File: src/rtl/uart_pkg.sv
`default_nettype none
// ============================================================================
//  Module      : uart_pkg
//  Description : Shared types and helpers for the parametrised UART receiver.
//                Provides the parity-mode enum, the receiver FSM state enum
//                and the expected-parity helper uart_par().
//  Revision    : 1.0 - initial release
// ============================================================================
package uart_pkg;

    // Widest supported data word; the parity helper works on this width and
    // narrower words are zero-extended, which leaves the XOR unchanged.
    localparam int c_MAX_DATA_BITS = 9;

    // Bit counter width: wide enough for up to c_MAX_DATA_BITS data samples.
    localparam int c_BIT_CNT_W = 4;

    typedef enum logic [1:0] {
        PAR_NONE = 2'd0,
        PAR_EVEN = 2'd1,
        PAR_ODD  = 2'd2
    } parity_t;

    typedef enum logic [2:0] {
        ST_IDLE    = 3'd0,
        ST_START   = 3'd1,
        ST_DATA    = 3'd2,
        ST_PAR     = 3'd3,
        ST_STOP    = 3'd4,
        ST_WAIT_HI = 3'd5
    } rx_state_t;

    // Expected value of the parity bit for a data word.
    // Even: data ^ parity must XOR to 0, so the bit equals ^data.
    // Odd : data ^ parity must XOR to 1, so the bit equals ~^data.
    function automatic logic uart_par(input logic [c_MAX_DATA_BITS-1:0] data,
                                      input parity_t mode);
        case (mode)
            PAR_EVEN: return ^data;
            PAR_ODD:  return ~^data;
            default:  return 1'b0;
        endcase
    endfunction

endpackage : uart_pkg
`default_nettype wire

File: src/rtl/uart_rx_fifo.sv
`default_nettype none
// ============================================================================
//  Module      : uart_rx_fifo
//  Description : Small synchronous FIFO holding received words.
//                Pointers carry one extra wrap bit: equal pointers mean
//                empty, equal address with differing MSB means full.
//                A push while full is accepted only when a pop happens in
//                the same cycle (the pop frees the slot first).
//  Ports       : clk   - clock (rising edge)
//                rst   - asynchronous active-low reset (flushes the FIFO)
//                push  - write din this cycle
//                din   - word to write
//                full  - no free entry
//                pop   - discard the head entry this cycle
//                dout  - head entry (forced to 0 while empty)
//                empty - no stored entry
//  Revision    : 1.0 - initial release
// ============================================================================
module uart_rx_fifo
    import uart_pkg::*;
#(
    parameter int WIDTH = 10,
    parameter int DEPTH = 4
) (
    input  logic             clk,
    input  logic             rst,
    input  logic             push,
    input  logic [WIDTH-1:0] din,
    output logic             full,
    input  logic             pop,
    output logic [WIDTH-1:0] dout,
    output logic             empty
);

    localparam int c_AW = $clog2(DEPTH);

    logic [c_AW:0]      r_wptr;
    logic [c_AW:0]      r_rptr;
    logic [WIDTH-1:0]   r_mem [DEPTH];
    logic               w_rd;
    logic               w_wr;

    assign empty = (r_wptr == r_rptr);
    assign full  = (r_wptr[c_AW] != r_rptr[c_AW]) &&
                   (r_wptr[c_AW-1:0] == r_rptr[c_AW-1:0]);

    assign w_rd = pop & ~empty;
    assign w_wr = push & (~full | w_rd);

    // Gating the head with empty keeps the output at 0 after reset without
    // having to reset the storage array.
    assign dout = empty ? '0 : r_mem[r_rptr[c_AW-1:0]];

    always_ff @(posedge clk or negedge rst) begin
        if (!rst) begin
            r_wptr <= '0;
            r_rptr <= '0;
        end else begin
            if (w_wr) begin
                r_wptr <= r_wptr + (c_AW+1)'(1);
            end
            if (w_rd) begin
                r_rptr <= r_rptr + (c_AW+1)'(1);
            end
        end
    end

    always_ff @(posedge clk) begin
        if (w_wr) begin
            r_mem[r_wptr[c_AW-1:0]] <= din;
        end
    end

endmodule : uart_rx_fifo
`default_nettype wire

File: src/rtl/uart_rx_param.sv
`default_nettype none
// ============================================================================
//  Module      : uart_rx_param
//  Description : Parametrised UART receiver with input synchroniser,
//                3-sample majority voting, false-start rejection, optional
//                parity, 1 or 2 stop bits and an output FIFO read over a
//                valid/ready handshake.
//  Ports       : clk        - clock (rising edge)
//                rst        - asynchronous active-low reset
//                rxd        - serial input, asynchronous, idles high
//                data       - head-of-FIFO word, LSB = first bit received
//                valid      - FIFO non-empty; data/frame_err/parity_err valid
//                ready      - consumer accepts head; pop on valid & ready
//                frame_err  - head word had a low stop bit
//                parity_err - head word failed its parity check
//                overrun    - one-cycle pulse when a frame is dropped (full)
//  Revision    : 1.0 - initial release
// ============================================================================
module uart_rx_param
    import uart_pkg::*;
#(
    parameter int DIV        = 234,
    parameter int DATA_BITS  = 8,
    parameter int PARITY     = 0,
    parameter int STOP_BITS  = 1,
    parameter int FIFO_DEPTH = 4
) (
    input  logic                 clk,
    input  logic                 rst,
    input  logic                 rxd,
    output logic [DATA_BITS-1:0] data,
    output logic                 valid,
    input  logic                 ready,
    output logic                 frame_err,
    output logic                 parity_err,
    output logic                 overrun
);

    localparam int                c_CW       = $clog2(DIV);
    localparam int                c_WW       = DATA_BITS + 2;
    localparam logic [c_CW-1:0]   c_HALF     = c_CW'(DIV / 2 - 1);
    localparam logic [c_CW-1:0]   c_LAST     = c_CW'(DIV - 1);
    localparam parity_t           c_PAR_MODE = parity_t'(2'(PARITY));
    localparam logic [c_BIT_CNT_W-1:0] c_DLAST = c_BIT_CNT_W'(DATA_BITS - 1);
    localparam logic [c_BIT_CNT_W-1:0] c_SLAST = c_BIT_CNT_W'(STOP_BITS - 1);

    // ------------------------------------------------------------------
    // Synchroniser and majority vote
    // ------------------------------------------------------------------
    logic       r_sync1;
    logic       r_rxs;
    logic [2:0] r_hist;
    logic       w_vote;
    logic       w_fall;

    always_ff @(posedge clk or negedge rst) begin
        if (!rst) begin
            r_sync1 <= 1'b1;
            r_rxs   <= 1'b1;
            r_hist  <= 3'b111;
        end else begin
            r_sync1 <= rxd;
            r_rxs   <= r_sync1;
            r_hist  <= {r_hist[1:0], r_rxs};
        end
    end

    assign w_vote = (r_hist[0] & r_hist[1]) |
                    (r_hist[0] & r_hist[2]) |
                    (r_hist[1] & r_hist[2]);

    // r_hist[0] is the previous synchronised value.
    assign w_fall = r_hist[0] & ~r_rxs;

    // ------------------------------------------------------------------
    // Receive FSM
    // ------------------------------------------------------------------
    rx_state_t              r_state;
    logic [c_CW-1:0]        r_cnt;
    logic [c_BIT_CNT_W-1:0] r_bit;
    logic [DATA_BITS-1:0]   r_shift;
    logic                   r_ferr;
    logic                   r_perr;
    logic                   r_push;
    logic [c_WW-1:0]        r_word;
    logic                   w_tick;
    logic                   w_ferr_now;

    assign w_tick     = (r_cnt == c_LAST);
    // Frame error including the stop sample being taken this cycle.
    assign w_ferr_now = r_ferr | ~w_vote;

    always_ff @(posedge clk or negedge rst) begin
        if (!rst) begin
            r_state <= ST_IDLE;
            r_cnt   <= '0;
            r_bit   <= '0;
            r_shift <= '0;
            r_ferr  <= 1'b0;
            r_perr  <= 1'b0;
            r_push  <= 1'b0;
            r_word  <= '0;
        end else begin
            r_push <= 1'b0;
            case (r_state)
                ST_IDLE: begin
                    if (w_fall) begin
                        r_cnt   <= '0;
                        r_state <= ST_START;
                    end
                end

                ST_START: begin
                    if (r_cnt == c_HALF) begin
                        // Mid-start: a high vote means the low was a glitch.
                        r_cnt   <= '0;
                        r_bit   <= '0;
                        r_ferr  <= 1'b0;
                        r_perr  <= 1'b0;
                        r_state <= w_vote ? ST_IDLE : ST_DATA;
                    end else begin
                        r_cnt <= r_cnt + c_CW'(1);
                    end
                end

                ST_DATA: begin
                    if (w_tick) begin
                        r_cnt   <= '0;
                        r_shift <= {w_vote, r_shift[DATA_BITS-1:1]};
                        if (r_bit == c_DLAST) begin
                            r_bit   <= '0;
                            r_state <= (c_PAR_MODE == PAR_NONE) ? ST_STOP : ST_PAR;
                        end else begin
                            r_bit <= r_bit + c_BIT_CNT_W'(1);
                        end
                    end else begin
                        r_cnt <= r_cnt + c_CW'(1);
                    end
                end

                ST_PAR: begin
                    if (w_tick) begin
                        r_cnt <= '0;
                        if (w_vote != uart_par(c_MAX_DATA_BITS'(r_shift), c_PAR_MODE)) begin
                            r_perr <= 1'b1;
                        end
                        r_state <= ST_STOP;
                    end else begin
                        r_cnt <= r_cnt + c_CW'(1);
                    end
                end

                ST_STOP: begin
                    if (w_tick) begin
                        r_cnt  <= '0;
                        r_ferr <= w_ferr_now;
                        if (r_bit == c_SLAST) begin
                            r_bit   <= '0;
                            r_push  <= 1'b1;
                            r_word  <= {w_ferr_now, r_perr, r_shift};
                            // A low final stop means the line may be in break;
                            // wait for it to go high before re-arming.
                            r_state <= w_vote ? ST_IDLE : ST_WAIT_HI;
                        end else begin
                            r_bit <= r_bit + c_BIT_CNT_W'(1);
                        end
                    end else begin
                        r_cnt <= r_cnt + c_CW'(1);
                    end
                end

                ST_WAIT_HI: begin
                    if (r_rxs) begin
                        r_state <= ST_IDLE;
                    end
                end

                default: begin
                    r_state <= ST_IDLE;
                end
            endcase
        end
    end

    // ------------------------------------------------------------------
    // Output FIFO and overrun
    // ------------------------------------------------------------------
    logic            w_full;
    logic            w_empty;
    logic            w_pop;
    logic [c_WW-1:0] w_head;
    logic            r_overrun;

    assign w_pop = ~w_empty & ready;

    uart_rx_fifo #(
        .WIDTH (c_WW),
        .DEPTH (FIFO_DEPTH)
    ) u_fifo (
        .clk   (clk),
        .rst   (rst),
        .push  (r_push),
        .din   (r_word),
        .full  (w_full),
        .pop   (w_pop),
        .dout  (w_head),
        .empty (w_empty)
    );

    // A same-cycle pop frees a slot, so only a push into a full FIFO with
    // no pop is dropped.
    always_ff @(posedge clk or negedge rst) begin
        if (!rst) begin
            r_overrun <= 1'b0;
        end else begin
            r_overrun <= r_push & w_full & ~w_pop;
        end
    end

    assign {frame_err, parity_err, data} = w_head;
    assign valid   = ~w_empty;
    assign overrun = r_overrun;

endmodule : uart_rx_param
`default_nettype wire

File: config.mk
export PLATFORM = asap7
export DESIGN_NAME = uart_rx_param
export DESIGN_NICKNAME = d
export VERILOG_FILES = /design/src/rtl/uart_pkg.sv /design/src/rtl/uart_rx_fifo.sv /design/src/rtl/uart_rx_param.sv
export SDC_FILE = /design/constraint.sdc
export NUM_CORES = 1
export LEC_CHECK = 0
export ABC_AREA = 0
export BUFFER_PORTS_ARGS = -buffer_cell BUFx2_ASAP7_75t_R
export CORE_UTILIZATION = 30
export CORNER = BC
export CTS_CLUSTER_DIAMETER = 15
export CTS_CLUSTER_SIZE = 12
export DETAILED_ROUTE_END_ITERATION = 8
export GPL_ROUTABILITY_DRIVEN = 1
export PLACE_DENSITY = 0.54
export SYNTH_ARGS = -nofsm -noshare
export SYNTH_HDL_FRONTEND = slang
export SYNTH_SLANG_ARGS = --single-unit
File: constraint.sdc
# times in ps, capacitances in fF
create_clock -name clk -period 270 [get_ports clk]
set_input_delay 40.5 -clock clk [delete_from_list [all_inputs] [get_ports clk]]
set_output_delay 40.5 -clock clk [all_outputs]
set_load 3 [all_outputs]
==> results of run 1 <==
## final cells by class
| cell class | instances | area [um2] |
|---|---|---|
| clock inverter | 2 | 0.2333 |
| sequential | 88 | 29.86 |
| tie | 48 | 2.100 |
| clock buffer | 14 | 2.537 |
| timing repair buffer | 28 | 2.304 |
| fill | 939 | 135.5 |
| multi-input combinational | 289 | 29.42 |
| tap | 106 | 3.091 |
| inverter | 47 | 2.056 |
## worst max-delay path, stage by stage (launching register included)
cell and delay (ps):
DFFASRHQNx1_ASAP7_75t_R 56, BUFx10_ASAP7_75t_R 30, NAND2x1_ASAP7_75t_R 17, OA211x2_ASAP7_75t_R 22, OA21x2_ASAP7_75t_R 16, BUFx2_ASAP7_75t_R 16
## final timing paths
path | slack [ps] | cells after the start | startpoint | end
worst min register to register | 31 | 1 | r_sync1 | r_rxs
worst max-delay path | 9 | 5 | u_fifo.r_rptr[1] | data[5]
worst min-delay path | 5 | 3 | ready | u_fifo.r_rptr[0]
worst max register to register | 31 | 6 | r_state[1] | r_cnt[6]
max in group asynchronous | 197 | 3 | rst | r_shift[7]
min in group asynchronous | 10 | 2 | rst | r_cnt[4]
## stage by stage
step	utilization	hold WS [ps]	cells
global placement	0.3289	31.34	600
CTS	0.3436	3.101	619
global route	0.3457	1.746	622
floorplan	-	14.71	498
detailed placement	0.3289	31.57	600
finish	0.3457	4.676	622
## cell families (layout without fill, tap and decap cells)
logic type | count (synthesis) | count (layout) | synth area share
other | 1 | 48 | 0.0006901
adder cells (fa/ha/maj) | 1 | 1 | 0.002070
AO/OA/AOI/OAI | 123 | 123 | 0.2144
buffers and inverters | 74 | 91 | 0.06809
AND/OR/NAND/NOR | 155 | 156 | 0.2206
XOR/XNOR | 9 | 9 | 0.02300
flip-flops | 88 | 88 | 0.4711
## routing by layer
layer / GRT usage / wire, um / vias up
M1: - / - / 1569
M2: 0.1090 / 475 / 2199
M3: 0.09800 / 527 / 109
M4: 0.01907 / 50 / 15
M5: 0.01024 / 14 / 0
M6: 0 / 0 / 0
M7: 0 / 0 / -
## Yosys cell counts (all sizes together)
master and number:
AO221 2, AOI21 47, TIEHI 1, OAI21 4
AOI22 1, OR4 3, NAND2 55, AO21 11
NOR2 9, NOR3 1, AO22 1, AND2 36
XNOR2 8, AND4 5, OR2 7, OR5 4
MAJ 1, INV 47, AND5 1, DFFASRHQN 48
OR3 8, OA21 37, DFFHQN 40, BUF 27
XOR2 1, OA211 20, AND3 26
## state kept, by name, summed over array words and instances (netlist names)
register / cells
u_fifo.r_mem: 40
r_word: 10
r_cnt: 8
r_shift: 8
r_bit: 4
r_hist: 3
r_state: 3
u_fifo.r_rptr: 3
u_fifo.r_wptr: 3
overrun: 1
r_ferr: 1
r_perr: 1
r_push: 1
r_rxs: 1
r_sync1: 1
## power by group through the flow
stage | sequential (mW) | combinational [mW] | clock (mW)
detailed placement | 0.539 | 0.655 | 0
floorplan | 0.509 | 0.615 | 0
finish | 0.522 | 0.680 | 0.450
global route | 0.527 | 0.711 | 0.470
CTS | 0.523 | 0.660 | 0.457
global placement | 0.538 | 0.652 | 0
## timing repair
action	CTS	global route
setup endpoints to repair	10	7
setup buffers	0	2
cloned	0	1
hold buffers	3	0
pin swaps	0	1
resized for setup	1	4
hold endpoints to repair	2	0
## layout by cell type (no fill, tap or decap), types with 3 or more instances in the layout
master and instances:
NAND2x1_ASAP7_75t_R 54, DFFASRHQNx1_ASAP7_75t_R 48, TIEHIx1_ASAP7_75t_R 48, INVx1_ASAP7_75t_R 47, AOI21x1_ASAP7_75t_R 47, DFFHQNx1_ASAP7_75t_R 40
OA21x2_ASAP7_75t_R 37, AND2x2_ASAP7_75t_R 35, AND3x1_ASAP7_75t_R 25, OA211x2_ASAP7_75t_R 20, BUFx2_ASAP7_75t_R 19, AO21x1_ASAP7_75t_R 11
NOR2x1_ASAP7_75t_R 9, BUFx4_ASAP7_75t_R 9, BUFx3_ASAP7_75t_R 9, XNOR2x2_ASAP7_75t_R 7, OR3x1_ASAP7_75t_R 7, AND4x1_ASAP7_75t_R 5
OR2x2_ASAP7_75t_R 5, OR5x1_ASAP7_75t_R 4, OAI21x1_ASAP7_75t_R 4, OR4x1_ASAP7_75t_R 3, BUFx24_ASAP7_75t_R 3
==> reports/results.md, run 1 <==
| Quantity | This run | Unit |
|---|---|---|
| Area after detailed placement | 68.12 | um2 |
| Final TNS setup | 0 | ps |
| Number of remaining DRC errors | 0 | - |
| Yosys top cell area share | 0.2871 | - |
| Slew at the pin closest to its max-slew limit | 92.71 | ps |
| Clock buffer depth | 2 | - |
| Switch share | 0.3617 | - |
| Number of global-route vias before repair | 3658 | - |
| Worst setup path class | reg2out | - |
| Number of instances in the synthesized netlist | 451 | - |
| Proportion of power drawn by combinational gates | 0.411 | - |
| CTS tree | built | - |
| Fin crit period | 260.7 | ps |
| Die span in y | 16.53 | um |
| Top fanout value on the critical path | 40 | - |
| Congestion Overflow GR | 0 | - |
| Number of buffers created by CTS | 9 | - |
| Fraction of layout cells with a size suffix above 1 | 0.3043 | - |
| Internal portion of total power | 1.055 | mW |
| Placeable core region | 207.1 | um2 |
| Ranking of synthesized cells by area | DFFASRHQNx1_ASAP7_75t_R, DFFHQNx1_ASAP7_75t_R, AOI21x1_ASAP7_75t_R, NAND2x1_ASAP7_75t_R, OA21x2_ASAP7_75t_R | - |
| Setup WS pre-CTS | 36.92 | ps |
| Total count of hold-check failures in the final report | 0 | - |
| Critical path capture point type | output port | - |
| Clock insertion delay at the later pin of the skew report | 50 | ps |
| Half-perimeter wire length of the detailed placement result | 754.6 | um |
| Nets | 515 | - |
| Count of cell types in the netlist | 33 | - |
| Maximum number of pins on one net before global-route repair | 41 | - |
| Final setup violation count | 0 | - |
| Pins over their slew limit | 0 | - |
| DR vias | 3892 | - |
| Count of port buffers added during placement | 15 | - |
| DR vias/cell | 6.257 | - |
| Static Leakage | 41.65 | nW |
| Area growth, synth to finish | 12.97 | % |
| Proportion of synthesized chip area in sequential cells | 0.4711 | - |
| Total I/O pin count | 16 | - |
| # diodes | 0 | - |
| Hold Crit Class | in2reg | - |
| Mapped cell area | 63.38 | um2 |
| Drt first pass iters | 4 | - |
| Worst path required time | 230 | ps |
| Psw | 0.5979 | mW |
| Starting density of the core | 0.3060 | - |
| Maximum capacitance violations | 0 | - |
| Total power | 1.653 | mW |
| Power density over the cells | 23080 | mW/mm2 |
| Global-route wire length before repair | 1760 | um |
| Total Die Area | 273.4 | um2 |
| Detail-routed net length per standard cell | 1.717 | um |
| Residual antenna-violating net count after detailed routing | 0 | - |
| Horizontal die dimension | 16.53 | um |
| Clk root buf | BUFx4_ASAP7_75t_R | - |
| Arrival time of data at the critical path endpoint | 220 | ps |
| Total wire length | 1068 | um |
| Final cell area excluding filler cells | 71.60 | um2 |
| Status | finished clean | - |
| Final critical-path setup slack | 9.343 | ps |
| Final period util | 0.9654 | - |
| Number of core rows | 53 | - |
| Clock Power Share | 0.273 | - |
| Gpl congestion | 0.5418 | - |
| Peak supply drop | 5016 | uV |
| Synthesized area per cell | 0.1405 | um2 |
| Headroom to the max-slew limit | 0.7103 | - |
| Category of the worst setup path launch point | flop | - |
| Total routing resource utilization after global routing | 0.04849 | - |
| Max Freq | 3.836 | GHz |
| Depth of the CTS H-tree | 3 | - |
| Initial drt markers | 83 | - |
| Clock slew seen by the registers of the worst setup and hold paths | 22 | ps |
| Post-synthesis sequential element count | 88 | - |
| Number of sinks driven by the clock tree | 88 | - |
| Clock Skews | 3.661 | ps |
| Sequential share of power | 0.316 | - |
| Total number of yosys warnings | 1 | - |
| Dominant cell type by area after synthesis | DFFASRHQNx1_ASAP7_75t_R | - |
(Power assumes the default switching activity.)
==> run 2, diff against run 1 <==
--- a/config.mk
+++ b/config.mk
@@ -5,7 +5,7 @@
 export SDC_FILE = /design/constraint.sdc
 export NUM_CORES = 1
 export LEC_CHECK = 0
-export ABC_AREA = 0
+export ABC_AREA = 1
 export BUFFER_PORTS_ARGS = -buffer_cell BUFx2_ASAP7_75t_R
 export CORE_UTILIZATION = 30
 export CORNER = BC
@@ -17,3 +17,4 @@
 export SYNTH_ARGS = -nofsm -noshare
 export SYNTH_HDL_FRONTEND = slang
 export SYNTH_SLANG_ARGS = --single-unit
+export TNS_END_PERCENT = 30
==> reports/results.md, run 2 <==
| Quantity | This run | Unit | Change |
|---|---|---|---|
| Clock insertion delay at the later pin of the skew report | 51 | ps | about the same |
| Number of global-route vias before repair | 4321 | - | +18% |
| Mapped cell area | 73.48 | um2 | +16% |
| Most common cell in the netlist | NAND2x1_ASAP7_75t_R | - |  |
| Gpl congestion | 0.5436 | - | +0.33% |
| Clock buffer depth | 2 | - | unchanged |
| Async S/R FF share, synth | 0.5455 | - | unchanged |
| Fraction of layout cells with a size suffix above 1 | 0.2212 | - | -0.08311 |
| Starting density of the core | 0.3060 | - | about the same |
| Clock Skews | 3.926 | ps | +0.2648 ps |
| Placeable core region | 240.2 | um2 | +16% |
| Total wire length | 1258 | um | +18% |
| Area after detailed placement | 79.10 | um2 | +16% |
| Area growth, synth to finish | 11.83 | % |  |
| Number of remaining DRC errors | 0 | - | unchanged |
| Ranking of synthesized cells by area | DFFASRHQNx1_ASAP7_75t_R, DFFHQNx1_ASAP7_75t_R, NAND2x1_ASAP7_75t_R, NAND2x2_ASAP7_75t_R, OAI21x1_ASAP7_75t_R | - |  |
| Final TNS setup | 0 | ps | unchanged |
| CTS tree | built | - |  |
| Most common cell after layout, fill and taps aside | NAND2x1_ASAP7_75t_R | - |  |
| Static Leakage | 44.82 | nW | +7.6% |
| Maximum capacitance violations | 0 | - | unchanged |
| Ys flop type | DFFASRHQNx1_ASAP7_75t_R | - |  |
| Fin crit period | 255.3 | ps | -5.337 ps |
| Dominant cell type by area after synthesis | DFFASRHQNx1_ASAP7_75t_R | - |  |
| Status | finished clean | - |  |
| Synthesized area per cell | 0.1329 | um2 | -5.4% |
| Top fanout value on the critical path | 13 | - | -68% |
| Count of port buffers added during placement | 15 | - | unchanged |
| Count of cell types in the netlist | 33 | - | unchanged |
| # diodes | 0 | - | unchanged |
| Util after Layout | 0.3421 | - | -0.003612 |
| Nets | 623 | - | +21% |
| Leading cell types in the layout, fill and taps excluded | NAND2x1_ASAP7_75t_R, INVx1_ASAP7_75t_R, DFFASRHQNx1_ASAP7_75t_R, TIEHIx1_ASAP7_75t_R | - |  |
| Detail-routed net length per standard cell | 1.705 | um | -0.72% |
| Number of instances in the synthesized netlist | 553 | - | +23% |
| Critical path capture point type | output port | - |  |
| Die span in y | 17.65 | um | +6.7% |
| Total Die Area | 311.5 | um2 | +14% |
| Number of sinks driven by the clock tree | 88 | - | unchanged |
| Residual antenna-violating net count after detailed routing | 0 | - | unchanged |
| Half-perimeter wire length of the detailed placement result | 935.9 | um | +24% |
| Fill cell count | 1162 | - | +24% |
| Depth of the CTS H-tree | 3 | - | unchanged |
| Final cell area excluding filler cells | 82.17 | um2 | +15% |
| Yosys top cell area share | 0.2476 | - | -0.03948 |
| Worst setup path class | reg2out | - |  |
| Total number of yosys warnings | 1 | - | unchanged |
| Final period util | 0.9456 | - | -0.01977 |
| Arrival time of data at the critical path endpoint | 215 | ps | -5 ps |
| Flip-flop count of the largest register after layout | 40 | - | unchanged |
| Number of core rows | 57 | - | +7.5% |
| Initial drt markers | 83 | - | unchanged |
| Clk root buf | BUFx4_ASAP7_75t_R | - |  |
| Pins over their slew limit | 0 | - | unchanged |
| Category of the worst setup path launch point | flop | - |  |
| DR vias | 4537 | - | +17% |
| DR vias/cell | 6.148 | - | -1.8% |
| Total routing resource utilization after global routing | 0.05257 | - | +0.004086 |
| Power density over the cells | 18440 | mW/mm2 | -20% |
| Number of buffers created by CTS | 9 | - | unchanged |
| Max Freq | 3.917 | GHz | +2.1% |
| Congestion Overflow GR | 0 | - | unchanged |
| Proportion of synthesized chip area in sequential cells | 0.4063 | - | -0.06478 |
| Final setup violation count | 0 | - | unchanged |
| Slew at the pin closest to its max-slew limit | 148.6 | ps | +55.93 ps |
| Unrepaired setup endpoints after global routing | no | - |  |
| Horizontal die dimension | 17.65 | um | +6.7% |
| Hold Crit Class | in2reg | - |  |
| Maximum number of pins on one net before global-route repair | 43 | - | +4.9% |
| Total I/O pin count | 16 | - | unchanged |
| Peak supply drop | 5922 | uV | +18% |
| Worst path required time | 230 | ps | about the same |
| Leading cell types by count after synthesis | NAND2x1_ASAP7_75t_R, INVx1_ASAP7_75t_R, DFFASRHQNx1_ASAP7_75t_R, DFFHQNx1_ASAP7_75t_R, OR4x1_ASAP7_75t_R | - |  |
| Global-route wire length before repair | 2099 | um | +19% |
| Headroom to the max-slew limit | 0.5355 | - | -0.1748 |
| Drt first pass iters | 3 | - | -1 |
| Post-synthesis sequential element count | 88 | - | unchanged |
| Clock slew seen by the registers of the worst setup and hold paths | 23 | ps | about the same |
| Total count of hold-check failures in the final report | 0 | - | unchanged |
run 2: path summary, 6_finish.rpt:
path                                        from    endpoint  slack [ps]  cells after the start
worst max-delay path            u_fifo.r_rptr[1]     data[4]          15                      5
worst min-delay path                         rxd     r_sync1          10                      3
worst max register to register        r_state[2]    r_bit[1]          41                      9
worst min register to register           r_sync1       r_rxs          31                      1
max in group asynchronous                    rst  r_shift[3]         182                      2
min in group asynchronous                    rst    r_cnt[6]          14                      1
run 2: timing repair:
item / CTS / global route
endpoints found under the setup margin: 10 / 10
gates resized for setup: 1 / 2
endpoints found under the hold margin: 1 / 0
setup buffers: 0 / 2
hold buffers: 2 / 0
pin swaps: 0 / 0
run 2: area by class of cell:
type,instances,area [um2],area share
Clock buffer,10,1.356,0.01650
Tie cell,48,2.100,0.02555
Clock inverter,6,1.268,0.01544
Timing Repair Buffer,30,2.435,0.02963
Inverter,81,3.645,0.04436
Sequential cell,88,29.86,0.3634
Multi-Input combinational cell,361,38.19,0.4647
Tap cell,114,3.324,0.04045
run 2: cell families (layout without fill, tap and decap cells):
group | count (synthesis) | after routing | synth area share
adders and majority gates | 1 | 1 | 0.001786
buffers and inverters | 103 | 127 | 0.07500
and+or+nand+nor | 239 | 239 | 0.3313
AOI/OAI and AO/OA | 111 | 111 | 0.1629
xor gates and xnor gates | 10 | 10 | 0.02202
DFF | 88 | 88 | 0.4063
other | 1 | 48 | 0.0005952
run 2: per-stage QoR:
stage / cells / setup WS, ps / power, mW / hold slack [ps]
2_1_floorplan: 600 / 63.70 / 1.066 / 14.71
3_3_place_gp: 718 / 45.98 / 1.152 / 33.30
3_5_place_dp: 718 / 43.27 / 1.155 / 33.16
4_1_cts: 736 / 2.323 / 1.509 / 7.119
5_1_grt: 738 / 6.550 / 1.573 / 7.028
6_report: 738 / 14.68 / 1.515 / 9.753
run 2: worst max-delay path, stage by stage, from the launching register on:
cell,delay [ps]
DFFASRHQNx1_ASAP7_75t_R,50
BUFx3_ASAP7_75t_R,27
NOR2x2_ASAP7_75t_R,20
AO22x1_ASAP7_75t_R,27
OA21x2_ASAP7_75t_R,18
BUFx2_ASAP7_75t_R,16
run 2: report_power, final:
part	leakage, nW	switching, mW	internal [mW]
Sequential	11.7	0.0416	0.442
Clock	1.71	0.210	0.151
Combinational	31.4	0.414	0.256
Total	44.8	0.665	0.850
run 2: layer usage:
| layer | share of wire | up-vias | routed length [um] | global-route usage |
|---|---|---|---|---|
| M1 | - | 1870 | - | - |
| M5 | 0.014 | 0 | 18 | 0.01094 |
| M2 | 0.43 | 2537 | 544 | 0.1210 |
| M7 | 0 | - | 0 | 0 |
| M3 | 0.51 | 112 | 640 | 0.1073 |
| M6 | 0 | 0 | 0 | 0 |
| M4 | 0.042 | 18 | 53 | 0.01707 |
==> run 3, diff against run 2 <==
--- a/config.mk
+++ b/config.mk
@@ -7,6 +7,7 @@
 export LEC_CHECK = 0
 export ABC_AREA = 1
 export BUFFER_PORTS_ARGS = -buffer_cell BUFx2_ASAP7_75t_R
+export CORE_ASPECT_RATIO = 1.4
 export CORE_UTILIZATION = 30
 export CORNER = BC
 export CTS_CLUSTER_DIAMETER = 15
==> reports/results.md, run 3 (synthesis results as in run 2) <==
| Quantity | This run | Unit | Change |
|---|---|---|---|
| Status | finished clean | - |  |
| Initial drt markers | 42 | - | -49% |
| Sequential share of power | 0.315 | - | -0.005 |
| Horizontal die dimension | 15.23 | um | -14% |
| Kind of cell with the highest combined delay on the critical path | buffers and inverters | - |  |
| Static Leakage | 44.72 | nW | -0.23% |
| Final cell area excluding filler cells | 82.33 | um2 | +0.20% |
| Critical-path cell list | BUFx3 > INVx1 > NOR2x2 > AO22x1 > OA21x2 > BUFx2 | - |  |
| Top fanout value on the critical path | 12 | - | -1 |
| Switch share | 0.4242 | - | -0.01495 |
| Congestion Overflow GR | 0 | - | unchanged |
| Util after Layout | 0.3403 | - | -0.001791 |
| Critical path capture point type | output port | - |  |
| Number of remaining DRC errors | 0 | - | unchanged |
| Depth of the CTS H-tree | 3 | - | unchanged |
| Clk root buf | BUFx4_ASAP7_75t_R | - |  |
| Clock buffer depth | 2 | - | unchanged |
| Post-route worst hold slack | 3.568 | ps | -6.186 ps |
| Number of sinks driven by the clock tree | 88 | - | unchanged |
| Die span in y | 20.52 | um | +16% |
| Area after detailed placement | 79.56 | um2 | +0.59% |
| Proportion of power drawn by combinational gates | 0.431 | - | -0.012 |
| Arrival time of data at the critical path endpoint | 219 | ps | +4 ps |
| Number of buffers created by CTS | 9 | - | unchanged |
| Total I/O pin count | 16 | - | unchanged |
| Category of the worst setup path launch point | flop | - |  |
| Worst stage delay on the critical path | 46 | ps | -4 ps |
| Detail-routed net length per standard cell | 1.688 | um | -0.98% |
| Total power | 1.534 | mW | +1.3% |
| Final critical-path setup slack | 10.63 | ps | -4.055 ps |
| Peak supply drop | 5303 | uV | -10% |
| Number of core rows | 68 | - | +19% |
| Final setup violation count | 0 | - | unchanged |
| Final period util | 0.9606 | - | +0.01502 |
| Starting density of the core | 0.3038 | - | -0.002194 |
| Nets | 619 | - | -0.64% |
| Internal portion of total power | 0.8832 | mW | +4.0% |
| Clock Skews | 4.192 | ps | +0.2658 ps |
| Max Freq | 3.855 | GHz | -1.6% |
| Count of placed standard cells in the final layout, fillers left out | 756 | - | +2.4% |
| Flip-flop count of the largest register after layout | 40 | - | unchanged |
| Power density over the cells | 18630 | mW/mm2 | +1.1% |
| Hold Crit Class | in2async | - |  |
| Clock slew seen by the registers of the worst setup and hold paths | 24 | ps | about the same |
| Slew at the pin closest to its max-slew limit | 150.7 | ps | +2.070 ps |
| Area growth, synth to finish | 12.04 | % |  |
| Psw | 0.6507 | mW | -2.2% |
| Worst path required time | 230 | ps | about the same |
| Worst-path cell with the longest stage delay | DFFASRHQNx1_ASAP7_75t_R | - |  |
| Total wire length | 1276 | um | +1.4% |
| Worst setup path class | reg2out | - |  |
| Most common cell after layout, fill and taps aside | NAND2x1_ASAP7_75t_R | - |  |
| Residual antenna-violating net count after detailed routing | 0 | - | unchanged |
| Final TNS setup | 0 | ps | unchanged |
| Headroom to the max-slew limit | 0.5290 | - | -0.006470 |
| Total Die Area | 312.4 | um2 | +0.29% |
| Gpl congestion | 0.5513 | - | +1.4% |
| Maximum number of pins on one net before global-route repair | 43 | - | unchanged |
| Count of port buffers added during placement | 15 | - | unchanged |
| Setup WS pre-CTS | 44.99 | ps | +1.721 ps |
| Placeable core region | 241.9 | um2 | +0.72% |
| Maximum capacitance violations | 0 | - | unchanged |
| Leading cell types in the layout, fill and taps excluded | NAND2x1_ASAP7_75t_R, INVx1_ASAP7_75t_R, DFFASRHQNx1_ASAP7_75t_R, TIEHIx1_ASAP7_75t_R | - |  |
| Pins over their slew limit | 0 | - | unchanged |
| Drt first pass iters | 2 | - | -1 |
| Global-route wire length before repair | 2099 | um | unchanged |
| Unrepaired setup endpoints after global routing | no | - |  |
| # diodes | 0 | - | unchanged |
| Clock Power Share | 0.254 | - | +0.016 |
| CTS tree | built | - |  |
| DR vias/cell | 5.995 | - | -2.5% |
| Number of global-route vias before repair | 4424 | - | +2.4% |
| Clock insertion delay at the later pin of the skew report | 50 | ps | about the same |
| Total routing resource utilization after global routing | 0.05248 | - | -0.00009547 |
| Total buffers and inverters traversed by the critical path | 3 | - | +1 |
| Fin crit period | 259.4 | ps | +4.055 ps |
| Total count of hold-check failures in the final report | 0 | - | unchanged |
| Fraction of layout cells with a size suffix above 1 | 0.2161 | - | -0.005025 |
| Placed cells | 738 | - | +2.8% |
| DR vias | 4532 | - | -0.11% |
| Half-perimeter wire length of the detailed placement result | 973.9 | um | +4.1% |
[run 3: cell types whose count changed in the layout (fill, tap and decap cells not counted), sizes merged]
cell     change
CKINVDC      -2
INV          +1
BUF          -3
[run 3: path summary, 6_finish.rpt]
check / start / end / slack [ps] / depth (start not counted)
max: u_fifo.r_rptr[0] / data[4] / 11 / 6
min: rst / r_cnt[4] / 4 / 1
max reg2reg: r_state[2] / r_bit[1] / 41 / 9
min reg2reg: r_sync1 / r_rxs / 32 / 1
max in group asynchronous: rst / r_state[0] / 180 / 2
min in group clk: rxd / r_sync1 / 11 / 3
[run 3: layout make-up]
| type | count | area (um2) |
|---|---|---|
| Clock buffer | 11 | 1.793 |
| Clock inverter | 5 | 0.6998 |
| Fill cell | 1152 | 159.6 |
| Inverter | 81 | 3.645 |
| Multi-Input combinational cell | 361 | 38.19 |
| Sequential cell | 88 | 29.86 |
| Tap cell | 136 | 3.966 |
| Tie cell | 48 | 2.100 |
| Timing Repair Buffer | 26 | 2.085 |
[run 3: what timing repair did]
item,CTS,global route
hold endpoints to repair,1,0
setup buffers,0,0
endpoints found under the setup margin,1,10
pin swaps,0,0
gates cloned,0,0
resized for setup,1,2
hold buffers,2,0
[run 3: layer usage]
layer / wire length (um) / GRT usage / share of wire / up-vias
M7: 0 / 0 / 0 / -
M6: 0 / 0 / 0 / 0
M5: 28 / 0.01671 / 0.022 / 0
M4: 51 / 0.009452 / 0.040 / 21
M3: 715 / 0.1201 / 0.56 / 121
M2: 481 / 0.1063 / 0.38 / 2528
M1: - / - / - / 1862
[run 3: power by group through the flow]
stage	Sequential [mW]	Combinational, mW	Clock (mW)
detailed placement	0.499	0.659	0
global route	0.486	0.696	0.410
floorplan	0.496	0.570	0
global placement	0.498	0.657	0
finish	0.483	0.661	0.390
CTS	0.484	0.662	0.394
